===== src/rtl/trinity_bus_arb_if.sv =====
// rtl/trinity_bus_arb_if.sv - request/grant bus between three requesters and the arbiter

interface trinity_bus_arb_if;

    // Requester side: per-requester request, end-of-packet flag and payload
    logic [2:0] req;
    logic [2:0] last;
    logic [7:0] data0;
    logic [7:0] data1;
    logic [7:0] data2;

    // Downstream acceptance of the beat currently on the bus
    logic       bus_ready;

    // Arbiter side: grant, owner index, muxed beat and running beat count
    logic [2:0] gnt;
    logic [1:0] owner;
    logic [7:0] bus_out;
    logic       bus_valid;
    logic [7:0] xfer_cnt;

    // Requesters and the downstream sink
    modport master (
        output req, last, data0, data1, data2, bus_ready,
        input  gnt, owner, bus_out, bus_valid, xfer_cnt
    );

    // The arbiter
    modport slave (
        input  req, last, data0, data1, data2, bus_ready,
        output gnt, owner, bus_out, bus_valid, xfer_cnt
    );

endinterface


===== src/rtl/trinity_bus_arb.sv =====
// rtl/trinity_bus_arb.sv - three-way round-robin bus arbiter with per-grant beat limit

module trinity_bus_arb #(
    parameter int MAX_HOLD = 4,
    parameter int NREQ     = 3
) (
    input  logic               sys_clk,
    input  logic               sys_rst,
    trinity_bus_arb_if.slave   bus
);

    typedef enum logic {
        S_IDLE = 1'b0,
        S_OWN  = 1'b1
    } state_t;

    localparam logic [3:0] HOLD_LIMIT = 4'(MAX_HOLD);
    localparam logic [1:0] NO_OWNER   = 2'd3;

    state_t          state_q, state_d;
    logic [2:0]      gnt_q, gnt_d;
    logic [1:0]      owner_q, owner_d;
    logic [1:0]      rr_ptr_q, rr_ptr_d;
    logic [3:0]      beat_q, beat_d;
    logic [7:0]      xfer_q, xfer_d;

    logic [NREQ-1:0] req_w;
    logic            own_req;
    logic            own_last;
    logic [7:0]      own_data;
    logic [1:0]      pick_first, pick_second, pick_third;
    logic [1:0]      winner;
    logic            bus_valid_w;
    logic [7:0]      bus_out_w;
    logic            accept;
    logic            hold_hit;
    logic            release_w;

    assign req_w = bus.req;

    // Route the owner's request, last flag and payload; non-owners are never looked at
    always_comb begin
        own_req  = 1'b0;
        own_last = 1'b0;
        own_data = 8'h00;
        case (owner_q)
            2'd0: begin
                own_req  = req_w[0];
                own_last = bus.last[0];
                own_data = bus.data0;
            end
            2'd1: begin
                own_req  = req_w[1];
                own_last = bus.last[1];
                own_data = bus.data1;
            end
            2'd2: begin
                own_req  = req_w[2];
                own_last = bus.last[2];
                own_data = bus.data2;
            end
            default: begin
                own_req  = 1'b0;
                own_last = 1'b0;
                own_data = 8'h00;
            end
        endcase
    end

    // Round-robin search order begins one past the previous owner
    always_comb begin
        pick_first  = 2'd0;
        pick_second = 2'd1;
        pick_third  = 2'd2;
        case (rr_ptr_q)
            2'd0: begin
                pick_first  = 2'd1;
                pick_second = 2'd2;
                pick_third  = 2'd0;
            end
            2'd1: begin
                pick_first  = 2'd2;
                pick_second = 2'd0;
                pick_third  = 2'd1;
            end
            default: begin
                pick_first  = 2'd0;
                pick_second = 2'd1;
                pick_third  = 2'd2;
            end
        endcase

        winner = NO_OWNER;
        if (req_w[pick_first]) begin
            winner = pick_first;
        end else if (req_w[pick_second]) begin
            winner = pick_second;
        end else if (req_w[pick_third]) begin
            winner = pick_third;
        end
    end

    // Release on a dropped request, or on an accepted beat that ends the packet or the hold window
    always_comb begin
        hold_hit  = (beat_q + 4'd1) == HOLD_LIMIT;
        release_w = (state_q == S_OWN) &&
                    (!own_req || (accept && (own_last || hold_hit)));
    end

    // FSM state register
    always_ff @(posedge sys_clk) begin
        if (sys_rst) begin
            state_q <= S_IDLE;
        end else begin
            state_q <= state_d;
        end
    end

    // FSM next state: any request wins a grant, any release returns to idle for one cycle
    always_comb begin
        state_d = state_q;
        case (state_q)
            S_IDLE: begin
                if (req_w != '0) begin
                    state_d = S_OWN;
                end
            end
            S_OWN: begin
                if (release_w) begin
                    state_d = S_IDLE;
                end
            end
            default: state_d = S_IDLE;
        endcase
    end

    // FSM outputs: the beat is valid only while the owner keeps requesting
    always_comb begin
        bus_valid_w = 1'b0;
        bus_out_w   = 8'h00;
        if (state_q == S_OWN) begin
            bus_valid_w = own_req;
            bus_out_w   = own_data;
        end
        accept = bus_valid_w && bus.bus_ready;
    end

    // Grant, owner, round-robin pointer and counters for the next edge
    always_comb begin
        gnt_d    = gnt_q;
        owner_d  = owner_q;
        rr_ptr_d = rr_ptr_q;
        beat_d   = beat_q;
        xfer_d   = accept ? xfer_q + 8'd1 : xfer_q;
        case (state_q)
            S_IDLE: begin
                if (winner != NO_OWNER) begin
                    gnt_d   = 3'b001 << winner;
                    owner_d = winner;
                    beat_d  = 4'd0;
                end
            end
            S_OWN: begin
                if (release_w) begin
                    gnt_d    = 3'b000;
                    owner_d  = NO_OWNER;
                    rr_ptr_d = owner_q;
                end else if (accept) begin
                    beat_d = beat_q + 4'd1;
                end
            end
            default: begin
                gnt_d   = 3'b000;
                owner_d = NO_OWNER;
            end
        endcase
    end

    // Datapath registers; reset points rr_ptr at requester 2 so core wins first
    always_ff @(posedge sys_clk) begin
        if (sys_rst) begin
            gnt_q    <= 3'b000;
            owner_q  <= NO_OWNER;
            rr_ptr_q <= 2'd2;
            beat_q   <= 4'd0;
            xfer_q   <= 8'd0;
        end else begin
            gnt_q    <= gnt_d;
            owner_q  <= owner_d;
            rr_ptr_q <= rr_ptr_d;
            beat_q   <= beat_d;
            xfer_q   <= xfer_d;
        end
    end

    assign bus.gnt       = gnt_q;
    assign bus.owner     = owner_q;
    assign bus.bus_out   = bus_out_w;
    assign bus.bus_valid = bus_valid_w;
    assign bus.xfer_cnt  = xfer_q;

    // Grant is one-hot or empty, and empty exactly when there is no owner
    a_gnt_onehot: assert property (@(posedge sys_clk) disable iff (sys_rst)
        $onehot0(gnt_q));
    a_gnt_owner: assert property (@(posedge sys_clk) disable iff (sys_rst)
        ((gnt_q == 3'b000) == (owner_q == NO_OWNER)));
    a_gnt_state: assert property (@(posedge sys_clk) disable iff (sys_rst)
        ((gnt_q != 3'b000) == (state_q == S_OWN)));

endmodule


===== src/flat_wrapper.sv =====
// flat-port wrapper written by rule: the top's interface ports become plain ports
module trinity_bus_arb_flat 
#(
    parameter int MAX_HOLD = 4,
    parameter int NREQ     = 3
)
  (sys_clk, sys_rst, bus_req, bus_last, bus_data0, bus_data1, bus_data2, bus_bus_ready, bus_gnt, bus_owner, bus_bus_out, bus_bus_valid, bus_xfer_cnt);
  trinity_bus_arb_if bus_i ();
  input  logic sys_clk;
  input  logic sys_rst;
  input wire logic [$bits(bus_i.req)-1:0] bus_req;
  input wire logic [$bits(bus_i.last)-1:0] bus_last;
  input wire logic [$bits(bus_i.data0)-1:0] bus_data0;
  input wire logic [$bits(bus_i.data1)-1:0] bus_data1;
  input wire logic [$bits(bus_i.data2)-1:0] bus_data2;
  input wire logic [$bits(bus_i.bus_ready)-1:0] bus_bus_ready;
  output wire logic [$bits(bus_i.gnt)-1:0] bus_gnt;
  output wire logic [$bits(bus_i.owner)-1:0] bus_owner;
  output wire logic [$bits(bus_i.bus_out)-1:0] bus_bus_out;
  output wire logic [$bits(bus_i.bus_valid)-1:0] bus_bus_valid;
  output wire logic [$bits(bus_i.xfer_cnt)-1:0] bus_xfer_cnt;
  assign bus_i.req = bus_req;
  assign bus_i.last = bus_last;
  assign bus_i.data0 = bus_data0;
  assign bus_i.data1 = bus_data1;
  assign bus_i.data2 = bus_data2;
  assign bus_i.bus_ready = bus_bus_ready;
  assign bus_gnt = bus_i.gnt;
  assign bus_owner = bus_i.owner;
  assign bus_bus_out = bus_i.bus_out;
  assign bus_bus_valid = bus_i.bus_valid;
  assign bus_xfer_cnt = bus_i.xfer_cnt;
  trinity_bus_arb #(.MAX_HOLD(MAX_HOLD), .NREQ(NREQ)) u_core (.sys_clk(sys_clk), .sys_rst(sys_rst), .bus(bus_i));
endmodule

===== config.mk =====
export PLATFORM = asap7
export DESIGN_NAME = trinity_bus_arb_flat
export DESIGN_NICKNAME = d
export VERILOG_FILES = /design/src/rtl/trinity_bus_arb_if.sv /design/src/rtl/trinity_bus_arb.sv /design/src/flat_wrapper.sv
export SDC_FILE = /design/constraint.sdc
export NUM_CORES = 1
export LEC_CHECK = 0
export BUFFER_PORTS_ARGS = -buffer_cell BUFx3_ASAP7_75t_R
export CAP_MARGIN = 20
export CORE_MARGIN = 1
export CORE_UTILIZATION = 35
export CORNER = BC
export CTS_CLUSTER_SIZE = 20
export DETAILED_ROUTE_END_ITERATION = 16
export MAX_ROUTING_LAYER = M5
export SKIP_LAST_GASP = 1
export SYNTH_ARGS = -nofsm -noshare
export SYNTH_HDL_FRONTEND = slang
export SYNTH_SLANG_ARGS = --single-unit

===== constraint.sdc =====
# times in ps, capacitances in fF
create_clock -name sys_clk -period 240 [get_ports sys_clk]
set_clock_uncertainty 15 [all_clocks]
set_input_delay 48 -clock sys_clk [delete_from_list [all_inputs] [get_ports sys_clk]]
set_output_delay 48 -clock sys_clk [all_outputs]
set_load 0.5 [all_outputs]

==> reports/metrics.csv, run 1 <==
metric;value;unit
number of max-cap violations;0;
CP dominant cell by count;AND2x2_ASAP7_75t_R;
vias in the first global route;1707;
detailed-router iteration count before antenna repair;2;
violations in the final reports;negative setup slack;
peak supply drop;2.70;mV
Min Clock Period, post-route;246;ps
number of hold violations in the final report;0;
worst max-slew margin expressed relative to the limit;86.2;%
number of buffer cells added on primary ports;54;
hold buffer count at CTS;0;
sum of negative setup slack;-47.8;ps
data arrival time of the critical path;183;ps
crit path kind;reg -> out;
number of levels the H-tree was split into;1;
total global routing track utilization;7.80;%
Final Max Tran Viols;0;
critical path capture point type;primary output;
share of synthesized area occupied by flip-flops and latches;28.5;%
placement-stage worst setup slack;17.6;ps
ratio of routed vias to standard cells;5.83;
Core ar.;57.6;um^2
YS warnings;1;
area taken by multi-input logic gates;12.5;um^2
fraction of post-synthesis cell area in the top cell type by area;28.5;%
wire length of the first global-routing pass;709;um
Mapped Cells;177;
portion of total power attributed to the clock network;19.4;%
Synthesized Nets;210;
final design area excluding fillers;27.3;um^2
post-synthesis area per instance;0.116;um^2
leakage power;17.9;nW
count of routing violations after the opening detailed-route iteration;32;
type of the tightest min-delay check;in -> reg;
y dimension of the die;9.65;um
total instance count after detailed placement;286;
final non-filler cell total;292;
Die Width;9.65;um
worst-path cell chain;BUFx6f > AND2x2 > AO21x1 > AO22x1 > AND2x2 > BUFx3;
Ports;55;
slowest stage delay, CP;54;ps
final critical-path share of the clock period;103;%
number of buffers on the longest clock path;2;
highest achievable clock rate;4060;MHz
area taken by flip-flops and latches;5.85;um^2
most area-consuming cells after synthesis;DFFHQNx1_ASAP7_75t_R 28%, AND2x2_ASAP7_75t_R 10%, AO21x1_ASAP7_75t_R 7.3%;
initial core utilization;35.6;%
register bit total from synthesis;20;
row cnt;28;
number of buffers created by CTS;3;
portion of total power attributed to combinational logic;37.4;%
maximum number of pins on one net before global-route repair;19;
CTS root buf;BUFx2_ASAP7_75t_R;
Clock Latency Late Sink;36;ps
CTS tree;built;
share of layout cells above drive strength 1;49.6;%
Die ar.;93.1;um^2
most frequent cells in the layout;63 x BUFx3_ASAP7_75t_R, 24 x INVx1_ASAP7_75t_R, 24 x AND2x2_ASAP7_75t_R, 19 x DFFHQNx1_ASAP7_75t_R, 16 x AO21x1_ASAP7_75t_R;
number of fill cells;327;
most area-hungry cell type in the Yosys netlist;DFFHQNx1_ASAP7_75t_R;
internal power contribution;0.221;mW
clock sinks;20;
proportion of total power due to net switching;31.8;%
status;finished, violations left;
final routed DRC violation total;0;
part of the total power dissipated in sequential elements;43.2;%
total wire length;440;um
library cells used by synthesis;33;
post-synthesis instance area;20.5;um^2
Layout Area Growth over Synthesis;33.1;%
worst path buffer plus inverter count;2;
CP top delay family;flip-flops;
antenna viol nets, final;0;
worst-path maximum fanout;10;
Worst Tran Pin Value;44.1;ps
Post-DP HPWL;357;um
standard cell area after detailed placement;26.7;um^2
Power Dens Cells;11900;mW/mm^2
Fin Hold WS;6.43;ps
unrepaired setup endpoints after global routing;yes;
commonest non-fill, non-tap cell in the layout;BUFx3_ASAP7_75t_R;
Antenna Cells;0;
total congestion overflow;0;
final setup violating endpoints;8;
Setup WS post-layout;-6.33;ps
DR WL/cell;1.51;um
cell with the largest stage delay on the worst path;DFFHQNx2_ASAP7_75t_R;
switching power;0.103;mW
total number of vias;1701;
Data required, critical path;177;ps
CTS clock-pin slew for the worst setup and hold paths;27;ps
gpl congestion;0.565;
CP startpoint kind;flop;
final net count;270;
state kept, by name, indices dropped and copies added, names as in the netlist:
| name | count |
|---|---|
| u_core.bus.xfer_cnt | 8 |
| u_core.beat_q | 4 |
| u_core.bus.gnt | 3 |
| u_core.bus.owner | 2 |
| u_core.rr_ptr_q | 2 |
| u_core.state_q | 1 |
stage by stage:
step | util (%) | power, mW
finish | 47.3 | 0.324
global route | 47.3 | 0.335
CTS | 47.3 | 0.326
detailed placement | 46.4 | 0.263
global placement | 46.4 | 0.263
floorplan | - | 0.226
cell families (layout without fill, tap and decap cells):
family | Yosys count | in the layout | synth area share [%]
compound gates | 48 | 48 | 26.7
xor+xnor | 4 | 4 | 3.28
buf+inv | 37 | 96 | 10.5
flops | 20 | 20 | 28.5
simple gates | 68 | 68 | 31.1
Yosys cell counts:
library cell          count
INVx1_ASAP7_75t_R        25
AND2x2_ASAP7_75t_R       24
DFFHQNx1_ASAP7_75t_R     20
AO21x1_ASAP7_75t_R       17
AO22x1_ASAP7_75t_R       10
NAND2x1_ASAP7_75t_R       9
AND3x1_ASAP7_75t_R        8
BUFx2_ASAP7_75t_R         8
OR3x1_ASAP7_75t_R         7
OR2x2_ASAP7_75t_R         6
AND4x1_ASAP7_75t_R        4
AOI21x1_ASAP7_75t_R       4
OA211x2_ASAP7_75t_R       4
OAI21x1_ASAP7_75t_R       3
AO32x1_ASAP7_75t_R        2
AOI22x1_ASAP7_75t_R       2
INVx2_ASAP7_75t_R         2
NOR2x1_ASAP7_75t_R        2
OA21x2_ASAP7_75t_R        2
OR4x1_ASAP7_75t_R         2
OR5x1_ASAP7_75t_R         2
XNOR2x1_ASAP7_75t_R       2
XNOR2x2_ASAP7_75t_R       2
AND2x4_ASAP7_75t_R        1
AND3x2_ASAP7_75t_R        1
AND3x4_ASAP7_75t_R        1
AO21x2_ASAP7_75t_R        1
AO221x1_ASAP7_75t_R       1
AO31x2_ASAP7_75t_R        1
AOI211x1_ASAP7_75t_R      1
BUFx12f_ASAP7_75t_R       1
INVx4_ASAP7_75t_R         1
NAND3x1_ASAP7_75t_R       1
repair_timing:
item                       4_1_cts  5_1_grt
setup endpoints to repair        9        9
resized for setup                5        0
pin swaps                        1        0
setup buffers                    2        0
cloned                           0        0
worst paths after layout:
| check | start | endpoint | slack [ps] | cells past startpoint |
|---|---|---|---|---|
| max | u_core.bus.owner[0] | bus_bus_out[7] | -6 | 6 |
| min | sys_rst | u_core.beat_q[1] | 6 | 2 |
| max reg2reg | u_core.bus.owner[0] | u_core.bus.gnt[0] | 28 | 7 |
| min reg2reg | u_core.bus.xfer_cnt[2] | u_core.bus.xfer_cnt[2] | 34 | 2 |
power groups by stage:
stage	combinational (mW)	sequential [mW]	clock (mW)
2_1_floorplan	0.0811	0.145	0
3_3_place_gp	0.118	0.145	0
3_5_place_dp	0.118	0.145	0
4_1_cts	0.122	0.140	0.0639
5_1_grt	0.128	0.140	0.0669
6_report	0.121	0.140	0.0628
metal layers:
metal	vias up	GRT usage, %	routed length (um)
M7	-	-	0
M6	0	-	0
M5	0	3.64	42
M4	42	1.59	27
M3	96	10.6	189
M2	848	13.6	181
M1	715	-	-
final cells by class:
cell class | instances | area share (%)
tap | 56 | 5.99
clock buffer | 3 | 0.803
multi-input combinational | 120 | 45.9
sequential | 20 | 21.5
clock inverter | 1 | 0.268
inverter | 28 | 4.82
timing repair buffer | 64 | 20.8
Power figures use the tool's default switching activity.
==> run 2, diff against run 1 <==
ABC_AREA = 1   (was not set)
==> run 2 against run 1 <==
  * The run still ends with negative setup slack unresolved
  * Non-clock buffer count rose by 4
  * Synthesized area increased by 24%
  * Critical path depth is 1 higher
  * Die area rose by 19%
  * Cell area grew 21%
  * Maximum frequency shrank 5.2%
  * Critical path type unchanged
==> reports/metrics.csv, run 2 <==
metric;value;unit
most numerous cell types in the synthesized netlist;28 x INVx1_ASAP7_75t_R, 24 x NAND2x1_ASAP7_75t_R, 20 x DFFHQNx1_ASAP7_75t_R;
power after layout;0.846;mW
total congestion overflow;0;
Layout Area Growth over Synthesis;29.9;%
YS warnings;1;
Min Clock Period, post-route;260;ps
Data required, critical path;177;ps
number of max-cap violations;0;
total instance count after detailed placement;331;
number of buffer cells added on primary ports;54;
maximum number of pins on one net before global-route repair;15;
Antenna Cells;0;
Post-DP HPWL;397;um
Core ar.;71.0;um^2
most frequent cells in the layout;64 x BUFx3_ASAP7_75t_R, 28 x INVx1_ASAP7_75t_R, 23 x NAND2x1_ASAP7_75t_R, 18 x DFFHQNx1_ASAP7_75t_R, 17 x AND2x2_ASAP7_75t_R;
count leader, synth;INVx1_ASAP7_75t_R;
CTS root buf;BUFx2_ASAP7_75t_R;
violations in the final reports;negative setup slack;
final design area excluding fillers;33.0;um^2
fraction of post-synthesis cell area in the top cell type by area;23.0;%
final net count;311;
number of levels the H-tree was split into;1;
Ports;55;
worst-path maximum fanout;6;
worst max-slew margin expressed relative to the limit;69.6;%
gpl congestion;0.558;
number of buffers on the longest clock path;2;
proportion of synthesized flip-flops having asynchronous set or reset;0;%
final non-filler cell total;339;
Synthesized Nets;245;
post-synthesis instance area;25.4;um^2
reg-to-reg setup timing slack;15;ps
standard cell area after detailed placement;32.0;um^2
main flop type after synthesis;DFFHQNx1_ASAP7_75t_R;
Worst Tran Pin Value;97.2;ps
Clock Latency Late Sink;36;ps
final critical-path share of the clock period;108;%
Setup WS post-layout;-19.7;ps
vias in the first global route;1844;
total wire length;471;um
slowest stage delay, CP;60;ps
register bit total from synthesis;20;
initial core utilization;35.8;%
total number of vias;1799;
final routed DRC violation total;0;
Die Width;10.5;um
count of routing violations after the opening detailed-route iteration;27;
total global routing track utilization;7.10;%
highest achievable clock rate;3850;MHz
number of hold violations in the final report;0;
share of layout cells above drive strength 1;48.7;%
post-synthesis area per instance;0.120;um^2
clock sinks;20;
CTS clock-pin slew for the worst setup and hold paths;29;ps
critical path capture point type;primary output;
CTS tree;built;
ratio of routed vias to standard cells;5.31;
number of buffers created by CTS;3;
type of the tightest min-delay check;in -> reg;
commonest non-fill, non-tap cell in the layout;BUFx3_ASAP7_75t_R;
CP startpoint kind;flop;
library cells used by synthesis;34;
crit path kind;reg -> out;
Final Max Tran Viols;0;
share of synthesized area occupied by flip-flops and latches;23.0;%
data arrival time of the critical path;197;ps
Power Dens Cells;25700;mW/mm^2
y dimension of the die;10.5;um
DR WL/cell;1.39;um
row cnt;31;
unrepaired setup endpoints after global routing;yes;
number of flip-flops under the largest register name;8;
worst-path cell chain;NAND2x2 > INVx4 > BUFx6f > AO22x1 > AO21x1 > AND2x2 > BUFx3;
status;finished, violations left;
Die ar.;111;um^2
antenna viol nets, final;0;
most area-hungry cell type in the Yosys netlist;DFFHQNx1_ASAP7_75t_R;
detailed-router iteration count before antenna repair;4;
wire length of the first global-routing pass;797;um
final setup violating endpoints;9;
cell with the largest stage delay on the worst path;DFFHQNx2_ASAP7_75t_R;
peak supply drop;5.18;mV
Mapped Cells;212;
hold buffer count at CTS;0;
leakage power;22.1;nW
most area-consuming cells after synthesis;DFFHQNx1_ASAP7_75t_R 23%, NAND2x1_ASAP7_75t_R 8.3%, OAI21x1_ASAP7_75t_R 7.4%;
==> run 2: what timing repair did <==
action	in CTS	in global routing
hold endpoints to repair	0	0
endpoints found under the setup margin	9	9
setup buffers	3	1
gates resized for setup	11	1
pin swaps	4	3
==> run 2: report_power, final <==
part           total [mW]  switching, mW  internal [mW]
sequential          0.213         0.0307          0.183
combinational       0.570          0.306          0.263
clock              0.0632         0.0438         0.0194
==> run 2: final cells by class <==
cell class                 count  area, um^2
fill                         399        38.0
multi-input combinational    149        17.0
timing repair buffer          68        6.18
sequential                    20        5.86
inverter                      36        1.84
tap                           62        1.81
clock buffer                   3       0.219
clock inverter                 1      0.0729
==> run 2: cells by family after synthesis <==
kind of cell / after synthesis / synth area share [%]
DFF: 20 / 23.0
AOI/OAI and AO/OA: 52 / 23.2
xor gates and xnor gates: 3 / 1.90
buffers and inverters: 43 / 10.6
and+or+nand+nor: 94 / 41.3
==> run 2: metal layers <==
layer	part of all wire, %	track usage [%]	vias to the layer above	wire length [um]
M7	0	-	-	0
M6	0	-	0	0
M5	6.6	2.56	0	31
M4	6.8	1.43	29	32
M3	43	9.89	69	201
M2	44	12.8	896	205
M1	-	-	805	-
==> run 2: final timing paths <==
kind	start	endpoint	cells after the start
max reg2reg	u_core.bus.owner[1]	u_core.bus.xfer_cnt[4]	11
min reg2reg	u_core.bus.xfer_cnt[2]	u_core.bus.xfer_cnt[2]	1
min	sys_rst	u_core.bus.gnt[2]	2
max	u_core.bus.owner[0]	bus_bus_out[2]	7
==> run 2: worst max-delay path, delay by kind of cell (launching register included) <==
family,cells,cell delay [ps]
compound gates,2,34
buf+inv,3,33
flops,1,60
simple gates,2,31
==> run 2: metrics by stage <==
step / hold WS [ps] / TNS [ps] / utilization [%] / worst slack (ps)
after detailed placement: 21.8 / 0 / 45.1 / 10.4
after floorplan: 20.1 / 0 / - / 13.8
after CTS: 5.68 / -182 / 46.3 / -21.7
after global routing: 4.73 / -228 / 46.4 / -26.7
final: 5.84 / -159 / 46.4 / -19.7
after global placement: 21.6 / 0 / 45.1 / 11.2
